$ cat src/rtl/rs232receive_if.sv
// Parallel-side handshake of the RS-232 receiver: received byte, ready/ack, status pulses.
interface rs232receive_if;
  logic [7:0] data;
  logic       data_ready;
  logic       data_ack;
  logic       framing_error;
  logic       overrun;
  logic       busy;

  modport master (
    output data, data_ready, framing_error, overrun, busy,
    input  data_ack
  );

  modport slave (
    input  data, data_ready, framing_error, overrun, busy,
    output data_ack
  );
endinterface

$ cat src/rtl/rs232receive.sv
// 8N1 RS-232 receiver: 2-flop synchroniser, 3-sample majority vote, mid-bit sampling,
// ready/ack byte handoff with framing-error and overrun pulses.
module rs232receive #(
  parameter int unsigned DIVISOR = 234
) (
  input  logic            clk,
  input  logic            reset,
  input  logic            rxd,
  rs232receive_if.master  rx
);

  localparam int unsigned HALF = DIVISOR / 2;
  localparam int unsigned CW   = $clog2(DIVISOR);

  typedef enum logic [2:0] {StIdle, StStart, StData, StStop, StWaitMark} state_e;

  state_e          state_q, state_d;
  logic            rxd_meta, rxs;
  logic [2:0]      hist;
  logic            maj;
  logic [CW-1:0]   count_q, count_d;
  logic [2:0]      bit_q, bit_d;
  logic [7:0]      shift_q, shift_d;
  logic [7:0]      data_q, data_d;
  logic            ready_q, ready_d;
  logic            ferr_q, ferr_d;
  logic            ovr_q, ovr_d;
  logic            busy_q;
  logic            count_end, half_end;

  assign maj       = (hist[0] & hist[1]) | (hist[0] & hist[2]) | (hist[1] & hist[2]);
  assign count_end = (count_q == CW'(DIVISOR - 1));
  assign half_end  = (count_q == CW'(HALF - 1));

  // Synchroniser and history reset to mark so a reset never looks like a start bit.
  always_ff @(posedge clk) begin
    if (reset) begin
      rxd_meta <= 1'b1;
      rxs      <= 1'b1;
      hist     <= 3'b111;
    end else begin
      rxd_meta <= rxd;
      rxs      <= rxd_meta;
      hist     <= {hist[1:0], rxs};
    end
  end

  always_ff @(posedge clk) begin
    if (reset) begin
      state_q <= StIdle;
      busy_q  <= 1'b0;
    end else begin
      state_q <= state_d;
      busy_q  <= (state_d != StIdle);
    end
  end

  always_ff @(posedge clk) begin
    if (reset) begin
      count_q <= '0;
      bit_q   <= '0;
      shift_q <= '0;
      data_q  <= '0;
      ready_q <= 1'b0;
      ferr_q  <= 1'b0;
      ovr_q   <= 1'b0;
    end else begin
      count_q <= count_d;
      bit_q   <= bit_d;
      shift_q <= shift_d;
      data_q  <= data_d;
      ready_q <= ready_d;
      ferr_q  <= ferr_d;
      ovr_q   <= ovr_d;
    end
  end

  always_comb begin
    state_d = state_q;
    unique case (state_q)
      StIdle:     if (!rxs) state_d = StStart;
      StStart:    if (half_end) state_d = maj ? StIdle : StData;
      StData:     if (count_end && (bit_q == 3'd7)) state_d = StStop;
      StStop:     if (count_end) state_d = maj ? StIdle : StWaitMark;
      StWaitMark: if (rxs) state_d = StIdle;
      default:    state_d = StIdle;
    endcase
  end

  always_comb begin
    count_d = count_q;
    bit_d   = bit_q;
    shift_d = shift_q;
    data_d  = data_q;
    ready_d = ready_q & ~rx.data_ack;
    ferr_d  = 1'b0;
    ovr_d   = 1'b0;
    unique case (state_q)
      StIdle: begin
        count_d = '0;
        bit_d   = '0;
      end
      StStart: begin
        count_d = half_end ? '0 : count_q + 1'b1;
        bit_d   = '0;
      end
      StData: begin
        if (count_end) begin
          count_d = '0;
          shift_d = {maj, shift_q[7:1]};
          bit_d   = bit_q + 3'd1;
        end else begin
          count_d = count_q + 1'b1;
        end
      end
      StStop: begin
        if (count_end) begin
          count_d = '0;
          if (maj) begin
            data_d  = shift_q;
            ready_d = 1'b1;
            // An ack landing on the load cycle consumes the old byte, so no overrun.
            ovr_d   = ready_q & ~rx.data_ack;
          end else begin
            ferr_d  = 1'b1;
          end
        end else begin
          count_d = count_q + 1'b1;
        end
      end
      StWaitMark: count_d = '0;
      default:    count_d = '0;
    endcase
  end

  assign rx.data          = data_q;
  assign rx.data_ready    = ready_q;
  assign rx.framing_error = ferr_q;
  assign rx.overrun       = ovr_q;
  assign rx.busy          = busy_q;

endmodule
$ cat src/flat_wrapper.sv
// flat-port wrapper written by rule: the top's interface ports become plain ports
module rs232receive_flat 
#(
  parameter int unsigned DIVISOR = 234
)
  (clk, reset, rxd, rx_data, rx_data_ready, rx_framing_error, rx_overrun, rx_busy, rx_data_ack);
  rs232receive_if rx_i ();
  input  logic clk;
  input  logic reset;
  input  logic rxd;
  output wire logic [$bits(rx_i.data)-1:0] rx_data;
  output wire logic [$bits(rx_i.data_ready)-1:0] rx_data_ready;
  output wire logic [$bits(rx_i.framing_error)-1:0] rx_framing_error;
  output wire logic [$bits(rx_i.overrun)-1:0] rx_overrun;
  output wire logic [$bits(rx_i.busy)-1:0] rx_busy;
  input wire logic [$bits(rx_i.data_ack)-1:0] rx_data_ack;
  assign rx_data = rx_i.data;
  assign rx_data_ready = rx_i.data_ready;
  assign rx_framing_error = rx_i.framing_error;
  assign rx_overrun = rx_i.overrun;
  assign rx_busy = rx_i.busy;
  assign rx_i.data_ack = rx_data_ack;
  rs232receive #(.DIVISOR(DIVISOR)) u_core (.clk(clk), .reset(reset), .rxd(rxd), .rx(rx_i));
endmodule
$ cat config.mk
export PLATFORM = asap7
export DESIGN_NAME = rs232receive_flat
export DESIGN_NICKNAME = d
export VERILOG_FILES = /design/src/rtl/rs232receive_if.sv /design/src/rtl/rs232receive.sv /design/src/flat_wrapper.sv
export SDC_FILE = /design/constraint.sdc
export NUM_CORES = 1
export LEC_CHECK = 0
export ABC_AREA = 0
export BUFFER_PORTS_ARGS = -buffer_cell BUFx4_ASAP7_75t_R
export CORE_MARGIN = 1
export CORE_UTILIZATION = 40
export CORNER = BC
export CTS_CLUSTER_SIZE = 10
export DETAILED_ROUTE_END_ITERATION = 10
export SLEW_MARGIN = 25
export SYNTH_ARGS = -nofsm -noshare
export SYNTH_HDL_FRONTEND = slang
export SYNTH_SLANG_ARGS = --single-unit
$ cat constraint.sdc
# times in ps, capacitances in fF
create_clock -name clk -period 330 [get_ports clk]
set_input_delay 49.5 -clock clk [delete_from_list [all_inputs] [get_ports clk]]
set_output_delay 49.5 -clock clk [all_outputs]
set_load 10 [all_outputs]
$ cat asap7_excerpts/config.mk
# Some lines of asap7/config.mk
# A value set with ?= is a default, which the design's own settings replace.
export DONT_USE_CELLS          = *x1p*_ASAP7* *xp*_ASAP7*
export DONT_USE_CELLS          += SDF* ICG*
export IO_PLACER_H             ?= M4
export IO_PLACER_V             ?= M5
export PLACE_DENSITY ?= 0.60
export MIN_ROUTING_LAYER       ?= M2
export MIN_CLK_ROUTING_LAYER   ?= M4
export MAX_ROUTING_LAYER       ?= M7
$ cat asap7_excerpts/tech.lef
# Some lines of asap7/lef/asap7_tech_1x_201209.lef
LAYER M1
  TYPE ROUTING ;
  DIRECTION VERTICAL ;
  PITCH 0.036 ;
  WIDTH 0.018 ;
END M1
LAYER M2
  TYPE ROUTING ;
  DIRECTION HORIZONTAL ;
  WIDTH 0.018 ;
  PITCH 0.045 0.036 ;
END M2
LAYER M3
  TYPE ROUTING ;
  DIRECTION VERTICAL ;
  PITCH 0.036 ;
  WIDTH 0.018 ;
END M3
LAYER M4
  TYPE ROUTING ;
  DIRECTION HORIZONTAL ;
  PITCH 0.048 ;
  WIDTH 0.024 ;
END M4
LAYER M5
  TYPE ROUTING ;
  DIRECTION VERTICAL ;
  PITCH 0.048 ;
  WIDTH 0.024 ;
END M5
LAYER M6
  TYPE ROUTING ;
  DIRECTION HORIZONTAL ;
  PITCH 0.064 ;
  WIDTH 0.032 ;
END M6
LAYER M7
  TYPE ROUTING ;
  DIRECTION VERTICAL ;
  PITCH 0.064 ;
  WIDTH 0.032 ;
  TYPE ROUTING ;
  DIRECTION VERTICAL ;
END M7
# Some lines of asap7/lef/asap7sc7p5t_28_R_1x_220121a.lef
SITE asap7sc7p5t
  CLASS CORE ;
  SIZE 0.054 BY 0.270 ;
END asap7sc7p5t
$ cat asap7_excerpts/setRC.tcl
# Some lines of asap7/setRC.tcl
# kohm/um and fF/um, for estimates until the routed wires are extracted.
set_layer_rc -layer M2 -resistance 4.62311E-02 -capacitance 1.84542E-01
set_layer_rc -layer M3 -resistance 3.63251E-02 -capacitance 1.53955E-01
set_layer_rc -layer M4 -resistance 2.03083E-02 -capacitance 1.89434E-01
set_layer_rc -layer M5 -resistance 1.93005E-02 -capacitance 1.71593E-01
set_layer_rc -layer M6 -resistance 1.18619E-02 -capacitance 1.76146E-01
set_layer_rc -layer M7 -resistance 1.25311E-02 -capacitance 1.47030E-01
set_wire_rc -signal -resistance 3.23151E-02 -capacitance 1.73323E-01
set_wire_rc -clock -resistance 5.13971E-02 -capacitance 1.44549E-01
$ cat asap7_excerpts/cells.lib
/* Parts of the Liberty data used for synthesis and timing (excerpt, values as in the source).
   Cells: for some kinds of gate, the type with the most instances after synthesis. Some cells of
   the worst setup path after synthesis are included. Some of that path's arcs have their delay
   table, in full. The other tables are samples, cut to their first index points. Units and nominal
   conditions, the same in each file, are given once. Other cells, attributes and tables are
   omitted. */
/* asap7/lib/NLDM/asap7sc7p5t_INVBUF_RVT_FF_nldm_220122.lib.gz */
library (asap7sc7p5t_INVBUF_RVT_FF_nldm_211120) {
  delay_model : table_lookup;
  capacitive_load_unit (1,ff);
  leakage_power_unit : "1pW";
  time_unit : "1ps";
  voltage_unit : "1V";
  input_threshold_pct_fall : 50;
  input_threshold_pct_rise : 50;
  nom_temperature : 0;
  nom_voltage : 0.77;
  output_threshold_pct_fall : 50;
  output_threshold_pct_rise : 50;
  slew_lower_threshold_pct_fall : 10;
  slew_lower_threshold_pct_rise : 10;
  slew_upper_threshold_pct_fall : 90;
  slew_upper_threshold_pct_rise : 90;
  operating_conditions (PVT_0P77V_0C) {
    process : 1;
    temperature : 0;
    voltage : 0.77;
  }
  cell (INVx1_ASAP7_75t_R) {
    area : 0.04374;
    leakage_power () {
      value : 32.6162;
    }
    pin (Y) {
      direction : output;
      function : "!A";
      max_capacitance : 46.08;
    }
    pin (A) {
      direction : input;
      capacitance : 0.683716;
      rise_capacitance : 0.683678;
      fall_capacitance : 0.683716;
    }
  }
}
/* asap7/lib/NLDM/asap7sc7p5t_OA_RVT_FF_nldm_211120.lib.gz */
library (asap7sc7p5t_OA_RVT_FF_nldm_211120) {
  cell (OA211x2_ASAP7_75t_R) {
    area : 0.11664;
    leakage_power () {
      value : 109.87;
    }
    pin (Y) {
      direction : output;
      function : "(A1 * B * C) + (A2 * B * C)";
      max_capacitance : 92.16;
    }
    pin (A1) {
      direction : input;
      capacitance : 0.541166;
      rise_capacitance : 0.536639;
      fall_capacitance : 0.541166;
    }
    pin (A2) {
      direction : input;
      capacitance : 0.570419;
      rise_capacitance : 0.570067;
      fall_capacitance : 0.570419;
    }
    pin (B) {
      direction : input;
      capacitance : 0.437017;
      rise_capacitance : 0.437017;
      fall_capacitance : 0.430291;
    }
    pin (C) {
      direction : input;
      capacitance : 0.447261;
      rise_capacitance : 0.447261;
      fall_capacitance : 0.439142;
    }
  }
}
/* asap7/lib/NLDM/asap7sc7p5t_SIMPLE_RVT_FF_nldm_211120.lib.gz */
library (asap7sc7p5t_SIMPLE_RVT_FF_nldm_250407) {
  lu_table_template (delay_template_7x7) {
    variable_1 : input_net_transition;
    variable_2 : total_output_net_capacitance;
  }
  power_lut_template (power_template_7x7) {
    variable_1 : input_transition_time;
    variable_2 : total_output_net_capacitance;
  }
  cell (NAND2x1_ASAP7_75t_R) {
    area : 0.08748;
    cell_leakage_power : 73.0228;
    leakage_power () {
      value : 73.0228;
    }
    pin (Y) {
      direction : output;
      function : "(!A) + (!B)";
      max_capacitance : 46.08;
      timing () {
        related_pin : "B";
        timing_sense : negative_unate;
        timing_type : combinational;
        cell_rise (delay_template_7x7) {
          index_1 ("5, 10, 20, 40, 80, 160, 320");
          index_2 ("0.72, 1.44, 2.88, 5.76, 11.52, 23.04, 46.08");
          values ( \
            "6.22961, 8.31209, 12.2772, 19.9626, 35.14, 65.3641, 125.764", \
            "7.80387, 9.91639, 13.8902, 21.6295, 36.8554, 67.1283, 127.512", \
            "10.0462, 12.84, 17.2648, 25.0184, 40.2995, 70.6058, 131.058", \
            "13.3297, 16.99, 22.7989, 31.8865, 47.2529, 77.6117, 138.115", \
            "18.2496, 23.0692, 30.6842, 42.7136, 61.0688, 91.7357, 152.261", \
            "25.8527, 32.0535, 42.1948, 58.0262, 82.2779, 119.461, 180.477", \
            "38.1517, 46.3585, 59.5284, 80.5217, 112.785, 161.697, 236.168" \
          );
        }
      }
      internal_power () {
        related_pin : "B";
        rise_power (power_template_7x7) {
          index_1 ("5, 10");
          index_2 ("0.72, 1.44");
          values ( \
            "0.258992, 0.283162", \
            "0.236216, 0.257186" \
          );
        }
      }
    }
    pin (A) {
      direction : input;
      capacitance : 1.07898;
      rise_capacitance : 1.07898;
      fall_capacitance : 1.04531;
    }
    pin (B) {
      direction : input;
      capacitance : 1.08055;
      rise_capacitance : 1.07894;
      fall_capacitance : 1.08055;
    }
  }
  cell (OR5x1_ASAP7_75t_R) {
    area : 0.11664;
    pin (Y) {
      direction : output;
      function : "(A) + (B) + (C) + (D) + (E)";
      max_capacitance : 46.08;
      timing () {
        related_pin : "E";
        timing_sense : positive_unate;
        timing_type : combinational;
        cell_fall (delay_template_7x7) {
          index_1 ("5, 10, 20, 40, 80, 160, 320");
          index_2 ("0.72, 1.44, 2.88, 5.76, 11.52, 23.04, 46.08");
          values ( \
            "31.5083, 34.6834, 39.835, 48.3359, 63.0679, 90.3514, 143.77", \
            "32.3439, 35.5111, 40.6736, 49.1681, 63.9006, 91.1815, 144.6", \
            "33.7983, 36.968, 42.1233, 50.6051, 65.3382, 92.6386, 146.06", \
            "36.176, 39.3605, 44.5211, 53.0345, 67.7755, 95.0875, 148.482", \
            "39.1863, 42.4702, 47.7857, 56.4203, 71.3412, 98.781, 152.188", \
            "43.464, 46.8916, 52.3713, 61.2829, 76.4368, 104.05, 157.606", \
            "50.9656, 54.6716, 60.5459, 69.905, 85.5438, 113.487, 167.243" \
          );
        }
      }
    }
    pin (A) {
      direction : input;
      capacitance : 0.56734;
      rise_capacitance : 0.56734;
      fall_capacitance : 0.565436;
    }
    pin (B) {
      direction : input;
      capacitance : 0.522478;
      rise_capacitance : 0.511084;
      fall_capacitance : 0.522478;
    }
    pin (C) {
      direction : input;
      capacitance : 0.520474;
      rise_capacitance : 0.508527;
      fall_capacitance : 0.520474;
    }
    pin (D) {
      direction : input;
      capacitance : 0.52088;
      rise_capacitance : 0.508005;
      fall_capacitance : 0.52088;
    }
    pin (E) {
      direction : input;
      capacitance : 0.561649;
      rise_capacitance : 0.547954;
      fall_capacitance : 0.561649;
    }
  }
}
/* asap7/lib/NLDM/asap7sc7p5t_SEQ_RVT_FF_nldm_220123.lib */
library (asap7sc7p5t_SEQ_RVT_FF_nldm_220123) {
  power_lut_template (passive_power_template_7x1) {
    variable_1 : input_transition_time;
  }
  cell (DFFHQNx1_ASAP7_75t_R) {
    area : 0.2916;
    leakage_power () {
      value : 150.698;
    }
    pin (QN) {
      direction : output;
      function : "IQN";
      max_capacitance : 46.08;
    }
    pin (CLK) {
      direction : input;
      capacitance : 0.52201;
      rise_capacitance : 0.517449;
      fall_capacitance : 0.52201;
      internal_power () {
        when : "(!D * !QN)";
        fall_power (passive_power_template_7x1) {
          index_1 ("5, 10");
          values ( \
            "0.729938, 0.724046" \
          );
        }
      }
    }
    pin (D) {
      direction : input;
      capacitance : 0.62135;
      rise_capacitance : 0.62135;
      fall_capacitance : 0.619256;
    }
    ff (IQN,IQNN) {
      clocked_on : "CLK";
      next_state : "!D";
    }
  }
}
# [Word level (Yosys, flattened, before mapping)]
# Index checks and enable logic that the tools add are counted.
[classes] addsub=2 reduce_logical=11 mux=17 eq_ne=8 n_bitwise=10
[op_table] op="$mux 3" count=7
[op_table] op="$mux 8" count=2
[op_table] op="$pmux 8 s2" count=1
[op_table] op="$pmux 3 s5" count=1
[op_table] op="$add 8x1->8 const B" count=1
[op_table] op="$eq 8x7->1 const B" count=1
[op_table] op="$eq 8x8->1 const B" count=1
[op_table] op="$eq 3x2->1 const B" count=2
[op_table] op="$eq 3x3->1 const B" count=2
[op_table] op="$pmux 3 s2" count=1
[op_table] op="$and 1x1->1" count=4
[op_table] op="$mux 1" count=4
[op_table] op="$not 1->1" count=4
[op_table] op="$reduce_and 2->1" count=2
[op_table] op="$reduce_or 2->1" count=2
[op_table] op="$reduce_or 4->1" count=1
[op_table] op="$add 3x1->3 const B" count=1
[op_table] op="$eq 3x1->1 const B" count=1
[op_table] op="$logic_not 3->1" count=1
[op_table] op="$reduce_and 3->1" count=1
[op_table] op="$reduce_bool 3->1" count=1
[op_table] op="$reduce_or 3->1" count=1
[op_table] op="$mux 2" count=1
[op_table] op="$ne 2x1->1 const B" count=1
[op_table] op="other kinds (3)" count=4
[word_totals] out_inout_bits=12 regBits=39

# [Depth between registers and ports, before layout]
[depth] depth_word=7 depth_mapped=8 mapped_depth_nobuf=5

# [Worst setup path after synthesis]
# Ideal clock, no wire load.
[synth_path] path_kind="reg2reg" from="register u_core.count_q[2]" to="register u_core.data_q[3] (netlist: u_core.rx.data[3])" path_stages_with_launch=9 required_ps=314.8 arrival_ps=187.6 setup_slack_ps=127.2 synth_period_minus_slack_ps=202.8 cell_sequence="DFFHQNx1 -> INVx2 -> OR5x1 -> BUFx6f -> OR4x1 -> BUFx6f -> BUFx12f -> NAND2x1 -> OA211x2"
[synth_via] elab_chain_len=2
[synth_rtl] element="start: declaration" line_no="rs232receive.sv:21" source="logic [CW-1:0] count_q, count_d;"
[synth_rtl] element="start signal: assignment" line_no="rs232receive.sv:68" source="count_q <= count_d;"
[synth_rtl] element="$eq 8x8->1" line_no="rs232receive.sv:32" source="assign count_end = (count_q == CW'(DIVISOR - 1));"
[synth_rtl] element="$reduce_and 3->1 (no line)"
[synth_rtl] element="end signal: assignment" line_no="rs232receive.sv:71" source="data_q <= data_d;"
[synth_rtl] element="end: declaration" line_no="rs232receive.sv:24" source="logic [7:0] data_q, data_d;"
# No other way between the ends.
# A chain may end at the register's enable or synchronous reset.

# [Worst setup path in the final report]
[layout_path] from="register u_core.count_q[2]" to="register u_core.ovr_q (netlist: u_core.rx.overrun)"
[layout_via] elab_chain_len=3
[layout_rtl] element="$eq 8x8->1" line_no="rs232receive.sv:32"
[layout_rtl] element="$not 1->1 (no line)"
[layout_rtl] element="$reduce_or 4->1 (no line)"
[layout_rtl] element="end signal: assignment" line_no="rs232receive.sv:74" source="ovr_q <= ovr_d;"
[layout_rtl] element="end: declaration" line_no="rs232receive.sv:27" source="logic ovr_q, ovr_d;"
# No other way between the ends.

# [Use of the excerpt's cells after synthesis]
[synth_cells_by_type] cell_type="DFFHQNx1" count=39 total_area_um2=11.372
[synth_cells_by_type] cell_type="INVx1" count=33 total_area_um2=1.443
[synth_cells_by_type] cell_type="NAND2x1" count=27 total_area_um2=2.362
[synth_cells_by_type] cell_type="OA211x2" count=20 total_area_um2=2.333
[synth_cells_by_type] cell_type="OR5x1" count=4 total_area_um2=0.467
[synth_cells_by_type] cell_type="other types (23)" count=60 total_area_um2=6.794
[synth_cells_by_type] cell_type="all cells" count=183 total_area_um2=24.771

# [Slew, load and delay along the worst setup path after synthesis]
# Ideal clock, no wire load.
[synth_path_start] path_kind="reg2reg" launch_clock_arrival_ps=0.0
[synth_arcs] cell_type="DFFHQNx1" arc="CLK -> QN" edge_in_out="rise -> rise" input_transition_ps=0.0 load_cap_fF=3.11 arc_delay_ps=41.7 out_arrival_ps=41.7
[synth_arcs] cell_type="INVx2" arc="A -> Y" edge_in_out="rise -> fall" input_transition_ps=27.2 load_cap_fF=1.81 arc_delay_ps=8.5 out_arrival_ps=50.2
[synth_arcs] cell_type="OR5x1" arc="E -> Y" edge_in_out="fall -> fall" input_transition_ps=10.3 load_cap_fF=1.33 arc_delay_ps=35.1 out_arrival_ps=85.3
[synth_arcs] cell_type="BUFx6f" arc="A -> Y" edge_in_out="fall -> fall" input_transition_ps=14.9 load_cap_fF=6.11 arc_delay_ps=16.7 out_arrival_ps=102.0
[synth_arcs] cell_type="OR4x1" arc="B -> Y" edge_in_out="fall -> fall" input_transition_ps=8.8 load_cap_fF=1.33 arc_delay_ps=26.9 out_arrival_ps=128.9
[synth_arcs] cell_type="BUFx6f" arc="A -> Y" edge_in_out="fall -> fall" input_transition_ps=13.1 load_cap_fF=10.79 arc_delay_ps=18.3 out_arrival_ps=147.2
[synth_arcs] cell_type="BUFx12f" arc="A -> Y" edge_in_out="fall -> fall" input_transition_ps=12.7 load_cap_fF=6.27 arc_delay_ps=14.8 out_arrival_ps=162.0
[synth_arcs] cell_type="NAND2x1" arc="B -> Y" edge_in_out="fall -> rise" input_transition_ps=6.8 load_cap_fF=0.44 arc_delay_ps=6.0 out_arrival_ps=168.0
[synth_arcs] cell_type="OA211x2" arc="B -> Y" edge_in_out="rise -> rise" input_transition_ps=11.0 load_cap_fF=0.62 arc_delay_ps=19.6 out_arrival_ps=187.6
[synth_path_end] arrival_ps=187.6 required_ps=314.8 setup_slack_ps=127.2

==> flow_summary.toml <==
[logic_synthesis]
syn-instance-count = 183
ys_types = 28
netlist_area_sq_um = 24.8
yosys_register_bits = 39
yosys_warnings = 1
syn-num-nets = 187
ys_seq_area_share_pct = 45.9
avgSynthCellArea_sq_um = 0.135

[power]
max-vdd-ir-drop_uv = 2690
p_leak_nw = 17.0
switching_share_pct = 23.3
intPower_mw = 0.227
sequentialPowerShare_pct = 60.4
combPwrFrac_pct = 3.0
p_switching_mw = 0.0691
total_power_mw = 0.297
pwr-share-clk_pct = 36.6
power-per-cell-area_nw_per_um2 = 10700

[critical_path]
crit_arrival_ps = 276
path_cells = "INVx2 > OR5x1 > OR4x1 > OR4x2 > INVx2"
startpoint_type = "register"
critical_path_class = "register to register"
cp_slowest_cell = "OR4x1"
crit_fanout = 18
cp.required_ps = 364
crit_path_max_incr_delay_ps = 71
cpMostUsedCell = "INVx2"
critPathCaptureType = "register"

[timing]
tightestPinTransition_ps = 109
grt_setup_unrepaired = "no"
drv_slew = 0
finalSetupTns_ps = 0
setup_violations = 0
hold_ws_ps = 23.5
min_period_over_period_pct = 73.4
min_period_ps = 242
setup_slack_ps = 87.9
slew_headroom_pct = 65.9
finClkSkew_ps = 3.81
hold_viol_final = 0
max_freq_mhz = 4130

[clocking]
cts_inserted_buffers = 5
htreeDepth = 2
clk_latency_ps = 40
clk_pin_slew_ps = 28
hold_buffers = 0
cts_tree = "built"
cts_setup_buffers = 0
clockRootBuffer = "BUFx2"
ctsResizeCount = 0
clockBufferDepth = 2
clock-sinks = 39

[cells_and_area]
syn_to_final_growth_pct = 11.5
final_cell_mix = "DFFHQNx1 (39), INVx1 (33), NAND2x1 (27)"
drive_gt1_share_pct = 35.4
final_common_cell = "DFFHQNx1"
antenna_cells = 0
nNetsFinal = 201
fin_area_sq_um = 27.6
fill_cells = 303

[drt]
ant_nets = 0
top_layer_used = "M5"
wl_m3_microns = 159
vias_per_cell = 5.94
wl_m4_microns = 28
wl_per_cell_microns = 1.40
wl_m2_microns = 160
vias = 1510
drc_errors = 0
drtPass1Iterations = 3
drt_iter0_drc = 35
wl_microns = 356

[global_routing]
overflow = 0
grt_pass1_wl_microns = 600
grt_pass1_vias = 1388
grt_use_total_pct = 4.69
grt_max_degree = 25

[floorplanning]
start_util_pct = 41.8
die_h_microns = 9.87
fp-row-count = 28
die_w_microns = 9.87
die_area_sq_um = 97.4
core-area_sq_um = 59.2
ios = 16

[placement]
placed_area_sq_um = 26.9
io_buffers = 15
post-place-ws_ps = 89.7
hpwl_microns = 253
place_congestion = 0.492

[job]
drv_cap = 0

[run_status]
status = "finished, final reports clean"

[hold_path]
hold_path_class = "input pin to register"
==> Yosys cell counts, drive strengths merged <==
cell / count / area, sq um
BUF: 8 / 1.08
AND3: 9 / 0.787
OA21: 5 / 0.510
AND2: 4 / 0.350
INV: 35 / 1.56
OR3: 8 / 0.744
NOR2: 1 / 0.0875
AO21: 1 / 0.0875
AND4: 3 / 0.321
OR2: 3 / 0.262
XNOR2: 1 / 0.160
NOR3: 1 / 0.160
XOR2: 3 / 0.481
OR4: 6 / 0.656
OR5: 4 / 0.467
DFFHQN: 39 / 11.4
OA211: 20 / 2.33
AOI221: 1 / 0.204
NAND2: 27 / 2.36
MAJ: 1 / 0.131
OA31: 3 / 0.656
==> flip-flops by register name (all words and copies together), names as in the netlist, 3 cells and up <==
register / count
u_core.bit_q: 3
u_core.count_q: 8
u_core.hist: 3
u_core.rx.data: 8
u_core.shift_q: 8
u_core.state_q: 3
==> power groups by stage <==
stage	combinational, mW	sequential [mW]	clock [mW]
6_report	0.00876	0.179	0.109
3_5_place_dp	0.00882	0.186	0
2_1_floorplan	0.00638	0.186	0
4_1_cts	0.00881	0.179	0.111
5_1_grt	0.00914	0.179	0.116
3_3_place_gp	0.00880	0.186	0
==> final timing paths <==
kind	from	endpoint	slack [ps]	cells after the start
worst max-delay path	u_core.count_q[2]	u_core.rx.overrun	88	5
worst min-delay path	reset	u_core.rx.data_ready	24	2
worst max register to register	u_core.count_q[2]	u_core.rx.overrun	88	5
worst min register to register	u_core.rxd_meta	u_core.rxs	32	1
==> kinds of logic after synthesis <==
| logic type | synth area share [%] |
|---|---|
| AND/OR/NAND/NOR | 25.0 |
| adder cells (fa/ha/maj) | 0.530 |
| flip-flops | 45.9 |
| AO/OA/AOI/OAI | 15.3 |
| XOR/XNOR | 2.59 |
| buffers and inverters | 10.7 |
==> per-stage QoR <==
step           utilization (%)  cells
6_report                  46.7    254
5_1_grt                   46.7    254
4_1_cts                   46.7    254
3_5_place_dp              45.4    246
3_3_place_gp              45.4    246
2_1_floorplan                -    183
==> metal layers <==
metal  vias to the layer above  track usage [%]
M1                         637                -
M2                         810             11.1
M3                          53             8.48
M4                          10             1.82
M5                           0             1.64
M6                           0                0
M7                           -                0
==> layout make-up <==
class	instances	area, sq um	area share (%)
tap	56	1.63	5.91
sequential	39	11.4	41.2
clock buffer	6	0.598	2.16
clock inverter	2	0.175	0.633
inverter	35	1.56	5.65
multi-input combinational	101	10.8	38.9
timing repair buffer	15	1.53	5.54
==> critical path, delay by kind of cell, from the launching register on <==
| kind | cells | cell delay (ps) |
|---|---|---|
| and+or+nand+nor | 3 | 165 |
| DFF | 1 | 50 |
| buffers and inverters | 2 | 15 |
(Power assumes the default switching activity.)
